### src/rtl/i2s_pkg.sv
// i2s_pkg: shared types and slot packing helper for the I2S/TDM transmitter
package i2s_pkg;
  typedef enum logic {I2S_PHILIPS, I2S_LJ} i2s_mode_e;
  typedef enum logic {TX_IDLE, TX_RUN} i2s_tx_state_e;
  localparam int PAD_W = 64;
  // Left-aligns a dw-bit sample in PAD_W bits; the caller keeps the top SLOT_W bits
  function automatic logic [PAD_W-1:0] slot_pad(input logic [PAD_W-1:0] sample, input int dw);
    return sample << (PAD_W - dw);
  endfunction
endpackage

### src/rtl/i2s_frame_fifo.sv
// i2s_frame_fifo: show-ahead synchronous FIFO holding whole frames
module i2s_frame_fifo #(
  parameter int W     = 48,
  parameter int DEPTH = 8
) (
  input  logic                   clk,
  input  logic                   rst,
  input  logic                   push,
  input  logic                   pop,
  input  logic [W-1:0]           din,
  output logic [W-1:0]           dout,
  output logic                   full,
  output logic                   empty,
  output logic [$clog2(DEPTH):0] level
);
  localparam int AW = $clog2(DEPTH);
  logic [W-1:0] mem [DEPTH];
  logic [AW-1:0] wp, rp;
  logic do_push, do_pop;
  assign full    = level == (AW+1)'(DEPTH);
  assign empty   = level == '0;
  assign do_push = push & ~full;
  assign do_pop  = pop & ~empty;
  assign dout    = mem[rp];
  always_ff @(posedge clk or posedge rst)
    if (rst) begin
      wp    <= '0;
      rp    <= '0;
      level <= '0;
    end else begin
      wp    <= wp + AW'(do_push);
      rp    <= rp + AW'(do_pop);
      level <= level + (AW+1)'(do_push) - (AW+1)'(do_pop);
    end
  always_ff @(posedge clk)
    if (do_push) mem[wp] <= din;
endmodule

### src/rtl/i2s_tx_engine.sv
// i2s_tx_engine: single-clock I2S/TDM transmitter with frame FIFO and
// counter-derived MCLK/SCLK/LRCLK.
module i2s_tx_engine
  import i2s_pkg::*;
#(
  parameter int DW         = 24,
  parameter int SLOT_W     = 32,
  parameter int NCH        = 2,
  parameter int SCLK_DIV   = 4,
  parameter int MCLK_LOG2  = 2,
  parameter int FIFO_DEPTH = 8
) (
  input  logic                          Clk,
  input  logic                          Reset,
  input  logic                          Enable,
  input  logic                          Mode,
  input  logic [NCH*DW-1:0]             sDin,
  input  logic                          sValid,
  output logic                          sReady,
  output logic [$clog2(FIFO_DEPTH):0]   fifoLevel,
  output logic                          MCLK,
  output logic                          SCLK,
  output logic                          LRCLK,
  output logic                          SDATA,
  output logic                          frameStart,
  output logic                          underrun,
  input  logic                          clrUnderrun
);
  localparam int FW = NCH * SLOT_W;
  localparam int BW = $clog2(FW);
  localparam int CW = $clog2(SCLK_DIV);
  i2s_tx_state_e state, state_nx;
  i2s_mode_e mode_q;
  logic [CW-1:0] c, c_nx;
  logic [BW-1:0] b, b_nx;
  logic [MCLK_LOG2-1:0] mclk_cnt;
  logic [FW-1:0] sr, frame_in;
  logic [NCH*DW-1:0] fifo_dout;
  logic fifo_full, fifo_empty, fe, load, lj_bit, dly;

  i2s_frame_fifo #(.W(NCH*DW), .DEPTH(FIFO_DEPTH)) u_fifo (
    .clk   (Clk),
    .rst   (Reset),
    .push  (sValid),
    .pop   (load),
    .din   (sDin),
    .dout  (fifo_dout),
    .full  (fifo_full),
    .empty (fifo_empty),
    .level (fifoLevel)
  );
  assign sReady = ~fifo_full;
  assign MCLK   = mclk_cnt[MCLK_LOG2-1];

  // An empty FIFO at load time sends a silent frame instead of stale data
  for (genvar k = 0; k < NCH; k++) begin : g_slot
    assign frame_in[k*SLOT_W +: SLOT_W] = fifo_empty ? '0 :
      SLOT_W'(slot_pad(PAD_W'(fifo_dout[k*DW +: DW]), DW) >> (PAD_W - SLOT_W));
  end

  always_ff @(posedge Clk or posedge Reset)
    if (Reset) state <= TX_IDLE;
    else state <= state_nx;

  always_comb state_nx = Enable ? TX_RUN : TX_IDLE;

  // Entering RUN counts as a falling event at bit 0, so the first frame loads at once
  always_comb begin
    fe   = Enable & ((state == TX_IDLE) | (c == CW'(SCLK_DIV-1)));
    c_nx = (Enable & (state == TX_RUN) & (c != CW'(SCLK_DIV-1))) ? c + 1'b1 : '0;
    b_nx = (~Enable | (state == TX_IDLE)) ? '0 :
           fe ? ((b == BW'(FW-1)) ? '0 : b + 1'b1) : b;
    load = fe & (b_nx == '0);
  end

  assign lj_bit = load ? frame_in[FW-1] : sr[FW-1];

  always_ff @(posedge Clk or posedge Reset)
    if (Reset) begin
      c          <= '0;
      b          <= '0;
      mclk_cnt   <= '0;
      sr         <= '0;
      dly        <= 1'b0;
      mode_q     <= I2S_PHILIPS;
      SCLK       <= 1'b0;
      LRCLK      <= 1'b0;
      SDATA      <= 1'b0;
      frameStart <= 1'b0;
      underrun   <= 1'b0;
    end else begin
      c          <= c_nx;
      b          <= b_nx;
      mclk_cnt   <= mclk_cnt + 1'b1;
      SCLK       <= c_nx >= CW'(SCLK_DIV/2);
      frameStart <= load;
      underrun   <= (load & fifo_empty) | (underrun & ~clrUnderrun);
      if (!Enable) begin
        LRCLK <= 1'b0;
        SDATA <= 1'b0;
        dly   <= 1'b0;
      end else if (fe) begin
        LRCLK <= b_nx >= BW'(NCH/2*SLOT_W);
        SDATA <= ((load ? i2s_mode_e'(Mode) : mode_q) == I2S_LJ) ? lj_bit : dly;
        dly   <= lj_bit;
        sr    <= load ? {frame_in[FW-2:0], 1'b0} : {sr[FW-2:0], 1'b0};
        if (load) mode_q <= i2s_mode_e'(Mode);
      end
    end
endmodule

### config.mk
export PLATFORM = asap7
export DESIGN_NAME = i2s_tx_engine
export DESIGN_NICKNAME = d
export VERILOG_FILES = /design/src/rtl/i2s_pkg.sv /design/src/rtl/i2s_frame_fifo.sv /design/src/rtl/i2s_tx_engine.sv
export SDC_FILE = /design/constraint.sdc
export NUM_CORES = 1
export LEC_CHECK = 0
export BUFFER_PORTS_ARGS = -buffer_cell BUFx2_ASAP7_75t_R
export CORE_ASPECT_RATIO = 1.75
export CORE_MARGIN = 1
export CORE_UTILIZATION = 27
export CORNER = WC
export CTS_BUF_LIST = BUFx8_ASAP7_75t_R
export CTS_CLUSTER_DIAMETER = 5
export DETAILED_ROUTE_END_ITERATION = 6
export PLACE_DENSITY = 0.44
export SYNTH_ARGS = -nofsm -noshare
export SYNTH_HDL_FRONTEND = slang
export SYNTH_SLANG_ARGS = --single-unit
export TNS_END_PERCENT = 100
### constraint.sdc
# times in ps, capacitances in fF
create_clock -name Clk -period 718 [get_ports Clk]
set_input_delay 143.6 -clock Clk [delete_from_list [all_inputs] [get_ports Clk]]
set_output_delay 143.6 -clock Clk [all_outputs]
set_load 10 [all_outputs]
# Word-level counts from Yosys, hierarchy flattened
# Memories as Yosys holds them, arrays and structs flattened.
# Index checks and enable logic that the tools add are counted.
[totals]
out_inout_bits = 11
mem_bits_rw = 384
elab_cells = 68
mem_count = 1
regBits = 92
inputBits = 54
[mem_list]
columns = ["name", "words", "word_bits", "rd", "rd_ports_with_merged_regs", "write_ports", "line_no", "rtl"]
rows = [
  ["u_fifo.mem", 8, 48, 1, 0, 1, "i2s_frame_fifo.sv:17", "logic [W-1:0] mem [DEPTH];"],
]
[op_classes]
n_lt_le_gt_ge = 2
n_reduce_logical = 3
n_bitwise = 16
muxes = 19
eq_ne = 5
add_sub_neg = 7
[ops]
columns = ["cell", "n"]
rows = [
  ["32-bit 2-to-1 mux", 2],
  ["64-bit 2-to-1 mux", 1],
  ["6-bit 2-to-1 mux", 3],
  ["1-bit 2-to-1 mux", 12],
  ["1-bit bitwise AND", 8],
  ["3-bit by 1-bit adder with 3-bit output", 2],
  ["6-bit by 1-bit adder with 6-bit output (second input constant)", 1],
  ["6-bit equality test (second input constant)", 1],
  ["6-bit >= comparator (second input constant)", 1],
  ["6-bit zero test", 1],
  ["1-bit NOT", 5],
  ["2-bit by 1-bit adder with 2-bit output (second input constant)", 2],
  ["4-bit by 1-bit adder with 4-bit output", 1],
  ["4-bit equality test (second input constant)", 1],
  ["4-bit zero test", 1],
  ["4-bit by 1-bit subtractor with 4-bit output", 1],
  ["1-bit bitwise OR", 3],
  ["2-bit equality test (second input constant)", 1],
  ["2-bit >= comparator (second input constant)", 1],
  ["2-bit 2-to-1 mux", 1],
  ["2-bit by 1-bit inequality test with 1-bit output (second input constant)", 1],
  ["2-bit inequality test (second input constant)", 1],
  ["2-bit AND reduction", 1],
]

# Longest topological paths before layout
# Gate-level depths: netlist of the first run.
[depth]
ltp_word = 11
depth_mapped = 11
ltp_nobuf = 9

# Hierarchy
# Synthesis of the first run repeated with hierarchy kept, for this count alone.
[unflattened]
cells_unflattened = 2680
area_unflattened_um2 = 339.160
[modules_own_cells]
columns = ["mod", "n_inst", "seq_area_each_um2", "area_per_inst_um2", "cells_per_inst"]
rows = [
  ["i2s_frame_fifo", 1, 115.765, 278.259, 2257],
  ["i2s_tx_engine", 1, 27.294, 60.901, 423],
]

# Worst setup path before layout of the first run
# OpenSTA, ideal clock, no wires.
[synth_timing]
path_kind = "register to register"
from = "register b[0]"
to = "register u_fifo.level[2]"
path_stages_with_launch = 12
period_less_slack_ps = 573.5
path_buffers = 2
setup_slack_ps = 144.5
required_ps = 682.6
setup_time_ps = 35.4
t_arrival_ps = 538.1
path_cell_list = "DFFASRHQNx1 > NOR3x1 > AO31x2 > AND2x2 > BUFx3 > AND3x1 > BUFx2 > AOI21x1 > OR2x2 > FAx1 > XNOR2x2 > XNOR2x2"
[synth_between]
elab_chain_len = 8
word_cells_on_any_way = 9
cone_classes = "add/sub (2); eq/ne (1); mux (3); bitwise (2); reduce/logical (1)"
[synth_lines]
columns = ["item", "line_no", "rtl"]
rows = [
  ["from (decl)", "i2s_tx_engine.sv:35", "logic [BW-1:0] b, b_nx;"],
  ["from (signal assigned)", "i2s_tx_engine.sv:93", "b <= b_nx;"],
  ["6-bit by 1-bit adder with 6-bit output or 6-bit equality test (tied branches)", "i2s_tx_engine.sv:72", "fe ? ((b == BW'(FW-1)) ? '0 : b + 1'b1) : b;"],
  ["6-bit 2-to-1 mux", "i2s_tx_engine.sv:72", ""],
  ["6-bit 2-to-1 mux (*)", "i2s_tx_engine.sv:72", ""],
  ["6-bit 2-to-1 mux (*)", "i2s_tx_engine.sv:71", "b_nx = (~Enable | (state == TX_IDLE)) ? '0 :"],
  ["6-bit zero test (*)", "i2s_tx_engine.sv:73", "load = fe & (b_nx == '0);"],
  ["1-bit bitwise AND (*)", "i2s_tx_engine.sv:73", ""],
  ["via load", "i2s_tx_engine.sv:39", "logic fifo_full, fifo_empty, fe, load, lj_bit, dly;"],
  ["1-bit bitwise AND (*)", "i2s_frame_fifo.sv:23", "assign do_pop = pop & ~empty;"],
  ["4-bit by 1-bit subtractor with 4-bit output (*)", "i2s_frame_fifo.sv:33", "level <= level + (AW+1)'(do_push) - (AW+1)'(do_pop);"],
  ["to (signal assigned)", "i2s_frame_fifo.sv:33", ""],
  ["to (decl)", "i2s_frame_fifo.sv:14", "output logic [$clog2(DEPTH):0] level"],
]
# Mark *: on every way through the listed nets, which the timed path passes. The rest lies on a longest branch.
# A chain may end at the register's enable or synchronous reset.

==> results of run 1 <==
==> how the worst max path moves through the flow <==
stage / end / depth (start not counted) / from
floorplan: u_fifo.level[2]$_DFF_PP0_ / 11 / b[0]$_DFF_PP0_
global placement: u_fifo.mem[7][45]$_DFFE_PP_ / 8 / sValid
detailed placement: u_fifo.mem[7][43]$_DFFE_PP_ / 8 / sValid
CTS: u_fifo.level[2]$_DFF_PP0_ / 9 / SCLK$_DFF_PP0_
global route: u_fifo.level[2]$_DFF_PP0_ / 9 / SCLK$_DFF_PP0_
finish: u_fifo.level[2]$_DFF_PP0_ / 9 / SCLK$_DFF_PP0_
==> worst max-delay path, cell delays in order (launching register included) <==
cell	delay [ps]
DFFASRHQNx1	121
NOR2x1	44
AO31x2	45
AND2x2	55
AND3x1	63
AOI21x1	26
OR2x2	42
FAx1	36
XNOR2x2	64
XNOR2x2	43
==> cell type report <==
class                   instances  area share (%)
well taps                     416            3.56
multi-input cells            1523            42.7
clock inverters                43           0.882
tie cells                      82            1.05
flip-flops and latches        466            42.0
clock buffers                  74            3.80
inverters                     215            2.80
repair buffers                126            3.22
==> synthesized netlist by cell type <==
cell type / count
AO21x2: 1
XNOR2x2: 10
BUFx6f: 9
AOI22x1: 46
TIEHIx1: 1
OA211x2: 192
NAND2x2: 1
AND2x4: 1
OAI21x1: 13
NOR2x1: 339
OR3x1: 108
NOR2x2: 1
INVx1: 214
AND3x2: 1
OAI22x1: 1
INVx2: 1
OR5x1: 1
DFFASRHQNx1: 82
AND2x2: 5
BUFx3: 73
BUFx2: 106
AO32x1: 2
XOR2x2: 3
NAND2x1: 292
BUFx12f: 5
AND4x1: 5
AO221x1: 1
NOR3x1: 2
FAx1: 1
AOI21x1: 5
OR3x2: 1
AO21x1: 337
DFFHQNx1: 384
OA21x2: 97
AO31x2: 1
OR2x2: 3
AND3x1: 53
==> cells by family after synthesis <==
family | after synthesis
flops | 466
other cells | 1
buf+inv | 408
fa+ha+maj | 1
xor+xnor | 13
compound gates | 696
simple gates | 813
==> per-stage QoR <==
step	util, %	hold slack, ps	area [sq um]	instances	total power, mW
2_1_floorplan	-	72.9	318	2479	2.66
3_3_place_gp	28.1	76.1	325	2828	2.80
3_5_place_dp	28.1	76.6	325	2828	2.81
4_1_cts	29.5	7.11	341	2945	3.34
5_1_grt	29.5	6.17	341	2945	3.45
6_report	29.5	22.1	341	2945	3.31
==> registers in the layout, indices dropped and copies added (netlist names), 2 cells and up <==
signal,cells
u_fifo.mem,384
sr,55
b,6
u_fifo.level,4
u_fifo.rp,3
u_fifo.wp,3
mclk_cnt,2
==> power breakdown <==
group | internal, mW | leakage, nW | total, mW | switching [mW]
clock | 0.286 | 276 | 0.523 | 0.237
combinational | 0.765 | 1770 | 1.42 | 0.653
sequential | 1.14 | 1380 | 1.36 | 0.223
total | 2.19 | 3430 | 3.31 | 1.11
==> per-layer routing <==
metal	up-vias	part of all wire (%)	GRT usage, %	routed length [um]
M1	8032	-	-	-
M7	-	0	0	0
M4	134	6.3	1.76	451
M3	691	53	14.6	3800
M2	11500	38	13.8	2760
M6	0	0	0	0
M5	0	2.7	1.82	195
==> impl_results.md, run 1 <==
- Leak pwr: 3430 nW
- CTS sink cnt: 466
- Distinct cell type count after synthesis: 37
- Sequential-to-total area share from yosys stat: 45.5%
- Number of I/O port buffers: 64
- Adder-cell share of the synthesized area: 0.0649%
- Rel. slew slack: 20.3%
- Syn_area_per_cell: 0.131 sq um
- CTS tree: built
- Final net count: 2535
- All-Layer GR Usage: 6.63%
- Worst ir drop on vdd: 2.11 mV
- Detailed-route via count: 20400
- Vias per inst: 6.92
- Slew at the pin closest to its max-slew limit: 255 ps
- # diodes: 0
- Commonest non-fill, non-tap cell in the layout: DFFHQNx1
- Antenna-violating nets left: 0
- Yosys warning count: 1
- Commonest non-fill, non-tap cells in the layout: DFFHQNx1, NOR2x1, AO21x1, NAND2x1, INVx1
- Die height: 47.2 um
- Sequential cell area: 143 sq um
- Post-detailed-routing wire length: 7200 um
- Kind of critical path: flip-flop to flip-flop
- Synth area leaders: DFFHQNx1, DFFASRHQNx1, NOR2x1
- Pre-CTS WS: 137 ps
- Num CTS Buffers: 66
- Fmax achieved: 1.73 GHz
- Core Rows: 166
- Fin Setup TNS: 0 ps
- Post-Syn Area: 315 sq um
- CP startpoint kind: flip-flop
- Vias in the first global route: 18900
- H-Tree Depth: 3
- Clk Tree Root Cell: BUFx8
- DRT iter0 DRCs: 436
- Largest family of logic cells by synthesized area: simple AND/OR/NAND/NOR gates
- Area leader, netlist: DFFHQNx1
- Die Span X: 27.8 um
- Post-synthesis xor/xnor area fraction: 0.663%
- Hold Path End: underrun$_DFF_PP0_
- Compound-Gate Fraction of Synth Area: 22.7%
- Multi-input gate area: 145 sq um
- Post-synthesis register bit count: 466
- Postcts setup bufs: 0
- Hold Crit Start: clrUnderrun
- Power density cells: 9710 nW/um^2
- R2R Path Start: SCLK$_DFF_PP0_
- Cells on worst reg2reg path: 9
- MaxCap Viol Count: 0
- Reg2reg end: u_fifo.level[2]$_DFF_PP0_
- WP data required: 813 ps
- Clk buf depth: 3
- Core Area: 1150 sq um
- HP Class: input port to flip-flop
- Layout area overhead: 8.25%
- Crit path DAT: 674 ps
- Hold depth: 2
- Simple-Gate Fraction of Synth Area: 22.8%
- GP Congestion: 0.529
- Final min period: 579 ps
- Largest net degree at the start of global routing: 79
- DR WL/cell: 2.45 um
- Count of final hold-check violations: 0
- Resized cells post-CTS: 0
- Reg2Reg Setup Slack: 139 ps
- Setup slack after layout: 139 ps
- Fill cells: 5302
- Setup Skew: 11.2 ps
- Final Cycle Share: 80.6%
- Endpoints failing setup: 0
- Skew-Pair Late Insertion Delay: 134 ps
- Detailed-route DRC error count: 0
- RSZ-0062 raised after global routing: false
- Starting Density: 27.2%
- Cts hold-fix bufs: 0
- First-pass GRT wire length: 10900 um
- GR Overflow Total: 0
- Area share of the largest cell type after synthesis: 35.6%
- DP Wirelength: 4390 um
- Die area: 1310 sq um
- Layout cell share with drive strength beyond 1: 21.4%
- I/O Pins: 65
- Worst setup EP type: flip-flop
- DRT Pass-1 Iters: 4
- Clock-pin transition on the worst setup and hold timing paths: 21 ps
- CP Max Fanout: 8
- Status: finished, final reports clean
- Final Max Slew Viols: 0
- Synthesized instance count: 2398
Note: power is estimated with default switching activity, not from simulation.
==> run 2, diff against run 1 <==
--- a/config.mk
+++ b/config.mk
@@ -13,7 +13,7 @@
 export CTS_BUF_LIST = BUFx8_ASAP7_75t_R
 export CTS_CLUSTER_DIAMETER = 5
 export DETAILED_ROUTE_END_ITERATION = 6
-export PLACE_DENSITY = 0.44
+export PLACE_DENSITY = 0.46
 export SYNTH_ARGS = -nofsm -noshare
 export SYNTH_HDL_FRONTEND = slang
 export SYNTH_SLANG_ARGS = --single-unit
==> constraint.sdc (replaced) <==
# times in ps, capacitances in fF
create_clock -name Clk -period 505 [get_ports Clk]
set_input_delay 101 -clock Clk [delete_from_list [all_inputs] [get_ports Clk]]
set_output_delay 101 -clock Clk [all_outputs]
set_load 10 [all_outputs]
==> run 2 against run 1 <==
Sequential cell count unchanged. Clock skew decreased by 0.60 ps. Combinational power up 45%. Clock power is 30% higher. Power is 41% higher. First-iteration DRC count down 20%. Wire length fell by 2.3%. Critical endpoint unchanged. Largest cell class unchanged. Largest power group unchanged.
==> impl_results.md, run 2 (same netlist as run 1, synthesis figures left out) <==
- Commonest non-fill, non-tap cells in the layout: DFFHQNx1, NOR2x1, AO21x1, NAND2x1, INVx1
- First-pass GRT wire length: 10600 um
- CP Max Fanout: 3
- DP Wirelength: 4520 um
- Final min period: 487 ps
- WP data required: 604 ps
- Worst Setup EP: u_fifo.level[2]$_DFF_PP0_
- Starting Density: 27.2%
- Clk buf depth: 3
- Largest Register: u_fifo.mem
- Detailed-route via count: 20300
- Final Max Slew Viols: 0
- Setup slack after layout: 17.8 ps
- All-Layer GR Usage: 6.41%
- # diodes: 0
- Count of final hold-check violations: 0
- I/O Pins: 65
- Number of I/O port buffers: 64
- Die area: 1310 sq um
- Wl on M2: 2730 um
- Kind of critical path: flip-flop to flip-flop
- Power density cells: 13600 nW/um^2
- RSZ-0062 raised after global routing: false
- Die Span X: 27.8 um
- Layout area overhead: 9.54%
- Final Cycle Share: 96.5%
- Cells on worst reg2reg path: 10
- Final net count: 2587
- Hold slack: 12.4 ps
- Status: finished, final reports clean
- Antenna-violating nets left: 0
- Commonest non-fill, non-tap cell in the layout: DFFHQNx1
- Num CTS Buffers: 56
- GR Overflow Total: 0
- Largest net degree at the start of global routing: 58
- Rel. slew slack: 31.2%
- M3 WL: 3760 um
- R2R Path Start: b[4]$_DFF_PP0_
- Slew at the pin closest to its max-slew limit: 220 ps
- CTS tree: built
- Die height: 47.2 um
- Skew-Pair Late Insertion Delay: 131 ps
- Clock-pin transition on the worst setup and hold timing paths: 22 ps
- H-Tree Depth: 2
- Routed length on M4: 368 um
- Fmax achieved: 2.05 GHz
- Vias in the first global route: 19000
- Pre-CTS WS: -3.33 ps
- Reg2reg end: u_fifo.level[2]$_DFF_PP0_
- Core Rows: 166
- Layout cell share with drive strength beyond 1: 22.8%
- Crit path DAT: 587 ps
- DR top layer: M5
- Number of flip-flops in the largest register: 384
- CTS sink cnt: 466
- Top Registers: u_fifo.mem (384), sr (55), b (6)
- DRT iter0 DRCs: 350
- Detailed-route DRC error count: 0
- Leak pwr: 3550 nW
- Core Area: 1150 sq um
- Reg2Reg Setup Slack: 18 ps
- Vias per inst: 6.80
- DRT Pass-1 Iters: 4
- CP startpoint: b[4]$_DFF_PP0_
- Endpoints failing setup: 0
- DR WL/cell: 2.35 um
- MaxCap Viol Count: 0
- Worst ir drop on vdd: 3.46 mV
- Setup Skew: 10.6 ps
- GP Congestion: 0.536
- HP Class: input port to async pin
- Clk Tree Root Cell: BUFx8
- Post-detailed-routing wire length: 7040 um
- CP startpoint kind: flip-flop
- Worst setup EP type: flip-flop
## run 2: area by class of cell
type / instances / area [sq um]
Tie cell: 82 / 3.59
Timing Repair Buffer: 188 / 17.1
Clock buffer: 68 / 11.9
Clock inverter: 32 / 1.95
Tap cell: 416 / 12.1
Inverter: 215 / 9.52
Sequential cell: 466 / 143
Fill cell: 5343 / 810
Multi-Input combinational cell: 1523 / 145
## run 2: how the worst min path moves through the flow
stage	endpoint	depth (start not counted)	start
4_1_cts	sr[23]$_DFFE_PP0P_	3	Reset
6_report	sr[27]$_DFFE_PP0P_	3	Reset
3_3_place_gp	mclk_cnt[0]$_DFF_PP0_	0	mclk_cnt[0]$_DFF_PP0_
3_5_place_dp	mclk_cnt[0]$_DFF_PP0_	0	mclk_cnt[0]$_DFF_PP0_
5_1_grt	sr[27]$_DFFE_PP0P_	3	Reset
2_1_floorplan	mclk_cnt[0]$_DFF_PP0_	0	mclk_cnt[0]$_DFF_PP0_
## run 2: through the flow
stage	setup TNS [ps]	instance area [sq um]	total power, mW	cells	util, %
finish	0	345	4.67	2990	29.8
global route	0	345	4.87	2990	29.8
CTS	0	344	4.71	2989	29.8
detailed placement	-3.33	330	4.03	2881	28.6
global placement	-5.72	330	4.02	2881	28.6
floorplan	-61.3	318	3.78	2479	-
## run 2: critical path, cell delays in order, from the launching register on
cell         delay (ps)
DFFASRHQNx1          93
NOR3x1               36
AO31x2               37
AND2x2               34
BUFx2                34
INVx1                20
AOI21x1              20
OR2x2                41
FAx1                 34
XNOR2x2              63
XNOR2x2              43
## run 2: power breakdown
group | total [mW] | leakage (nW) | internal (mW) | switching, mW
sequential | 1.93 | 1380 | 1.62 | 0.312
clock | 0.681 | 244 | 0.367 | 0.313
combinational | 2.06 | 1920 | 1.11 | 0.946
## run 2: repair_timing
action	CTS	global route
setup buffers	4	1
setup endpoints to repair	1	4
hold endpoints to repair	13	0
resized for setup	0	2
hold buffers	4	0
pin swaps	2	5
gates cloned	0	0
## run 2: metal layers
layer  vias up  global-route usage [%]
M1        8129                       -
M2       11400                    13.5
M3         634                    14.5
M4         125                    1.40
M5           0                    1.41
M6           0                       0
M7           -                       0
==> run 3, diff against run 2 <==
--- a/config.mk
+++ b/config.mk
@@ -13,7 +13,10 @@
 export CTS_BUF_LIST = BUFx8_ASAP7_75t_R
 export CTS_CLUSTER_DIAMETER = 5
 export DETAILED_ROUTE_END_ITERATION = 6
+export GPL_TIMING_DRIVEN = 0
+export MAX_ROUTING_LAYER = M5
 export PLACE_DENSITY = 0.46
+export REMOVE_ABC_BUFFERS = 1
 export SYNTH_ARGS = -nofsm -noshare
 export SYNTH_HDL_FRONTEND = slang
 export SYNTH_SLANG_ARGS = --single-unit
==> run 3 against run 2 <==
Sequential power about the same. Global-route usage up 2.2 points. Largest cell class unchanged. Fmax down 3.9%. Critical path type unchanged. Highest routed layer unchanged. The run now ends with setup timing unresolved. Critical endpoint unchanged. Critical path depth unchanged. Cell count grew 6.4%.
==> impl_results.md, run 3 (same netlist as run 1, synthesis figures left out) <==
- Top Registers: u_fifo.mem (384), sr (55), b (6)
- CP Max Fanout: 4
- Fmax achieved: 1.97 GHz
- Starting Density: 27.2%
- Clk buf depth: 3
- P_sw: 1.67 mW
- R2R Path Start: SCLK$_DFF_PP0_
- Number of I/O port buffers: 64
- DRT iter0 DRCs: 347
- Die height: 47.2 um
- Fill cells: 5204
- CP startpoint: SCLK$_DFF_PP0_
- Kind of critical path: flip-flop to flip-flop
- Antenna-violating nets left: 0
- Detailed-route DRC error count: 0
- # diodes: 0
- All-Layer GR Usage: 8.65%
- Status: finished, violations left
- Sequential power share: 38.0%
- Post-detailed-routing wire length: 7440 um
- Largest net degree at the start of global routing: 40
- HP Class: input port to async pin
- Rel. slew slack: 64.8%
- Final min period: 507 ps
- Commonest non-fill, non-tap cell in the layout: DFFHQNx1
- GR Overflow Total: 0
- Comb power frac: 47.8%
- First-pass GRT wire length: 11000 um
- Worst setup EP type: flip-flop
- Total power: 5.10 mW
- Reg2Reg Setup Slack: -2 ps
- Net Sw Frac: 32.7%
- Clk pwr share: 14.1%
- Power density cells: 13500 nW/um^2
- CTS tree: built
- RSZ-0062 raised after global routing: true
- Die area: 1310 sq um
- Worst ir drop on vdd: 3.59 mV
- Cell-internal power: 3.43 mW
- Final Max Slew Viols: 0
- Layout area overhead: 20.0%
- Num CTS Buffers: 58
- Leak pwr: 4440 nW
- Final Cycle Share: 100%
- Reg2reg end: u_fifo.level[2]$_DFF_PP0_
- Crit path DAT: 605 ps
- Worst Setup EP: u_fifo.level[2]$_DFF_PP0_
- Die Span X: 27.8 um
- Vias per inst: 6.82
- DRT Pass-1 Iters: 4
- I/O Pins: 65
- Hold slack: 14.3 ps
- Endpoints failing setup: 1
- CP startpoint kind: flip-flop
- Final net count: 2770
- Count of final hold-check violations: 0
- Number of flip-flops in the largest register: 384
- Vias in the first global route: 19800
- Clk Tree Root Cell: BUFx8
- Sequential cell area: 143 sq um
- Setup slack after layout: -1.85 ps
- Multi-input gate area: 147 sq um
- WP data required: 604 ps
- MaxCap Viol Count: 0
- Slew at the pin closest to its max-slew limit: 113 ps
- Largest Register: u_fifo.mem
- Pre-CTS WS: -113 ps
- Core Rows: 166
- Cells on worst reg2reg path: 10
- Layout cell share with drive strength beyond 1: 28.9%
- Commonest non-fill, non-tap cells in the layout: DFFHQNx1, NOR2x1, AO21x1, NAND2x1, INVx1
- Wl on M2: 2930 um
- Detailed-route via count: 21700
- GP Congestion: 0.554
- Setup Skew: 8.86 ps
- DP Wirelength: 5050 um
- Fin Setup TNS: -1.85 ps
- Skew-Pair Late Insertion Delay: 133 ps
- Core Area: 1150 sq um
- M3 WL: 3730 um
- H-Tree Depth: 2
- CTS sink cnt: 466
- Routed length on M4: 501 um
- Violated checks: setup timing
- DR WL/cell: 2.34 um
- Clock-pin transition on the worst setup and hold timing paths: 22 ps
run 3: power groups by stage:
stage / Sequential, mW / Clock (mW) / Combinational (mW)
2_1_floorplan: 1.98 / 0 / 1.66
3_3_place_gp: 1.99 / 0 / 1.74
3_5_place_dp: 1.97 / 0 / 2.25
4_1_cts: 1.94 / 0.737 / 2.42
5_1_grt: 1.97 / 0.769 / 2.57
6_report: 1.94 / 0.722 / 2.44
run 3: per-stage QoR:
step           instance area, sq um  utilization [%]  instances
2_1_floorplan                   301                -       2286
3_3_place_gp                    318             27.6       2766
3_5_place_dp                    348             30.2       2958
4_1_cts                         374             32.4       3135
5_1_grt                         378             32.7       3180
6_report                        378             32.7       3180
run 3: how the worst min path moves through the flow:
stage,to,slack (ps),cells past startpoint
after global routing,underrun$_DFF_PP0_,0.5,3
final,underrun$_DFF_PP0_,14,3
after global placement,mclk_cnt[0]$_DFF_PP0_,76,0
after floorplan,mclk_cnt[0]$_DFF_PP0_,73,0
after detailed placement,mclk_cnt[0]$_DFF_PP0_,76,0
after CTS,underrun$_DFF_PP0_,3,3
run 3: cell type report:
| class | instances | area share (%) |
|---|---|---|
| clock buffers | 75 | 3.47 |
| clock inverters | 34 | 0.479 |
| inverters | 215 | 2.56 |
| multi-input cells | 1523 | 38.8 |
| flip-flops and latches | 466 | 37.9 |
| well taps | 416 | 3.21 |
| tie cells | 82 | 0.950 |
| repair buffers | 369 | 12.6 |
run 3: what timing repair did:
| action | CTS | global route |
|---|---|---|
| cloned | 6 | 7 |
| setup buffers | 66 | 54 |
| setup endpoints to repair | 183 | 125 |
| gates resized for setup | 88 | 21 |
| hold endpoints to repair | 22 | 0 |
| pin swaps | 46 | 35 |
| hold buffers | 6 | 0 |
run 3: critical path, cell delays in order (launching register included):
cell	delay, ps
DFFASRHQNx1	100
NOR2x1	28
BUFx3	31
AO31x2	33
AND2x4	34
AND3x4	41
AOI21x1	16
OR2x2	42
FAx1	39
XNOR2x2	64
XNOR2x2	43
run 3: layer usage:
layer / global-route usage [%] / share of wire (%) / up-vias
M7: - / 0 / -
M6: - / 0 / 0
M5: 2.01 / 3.7 / 0
M4: 1.43 / 6.7 / 153
M3: 13.9 / 50 / 835
M2: 14.9 / 39 / 12200
M1: - / - / 8502
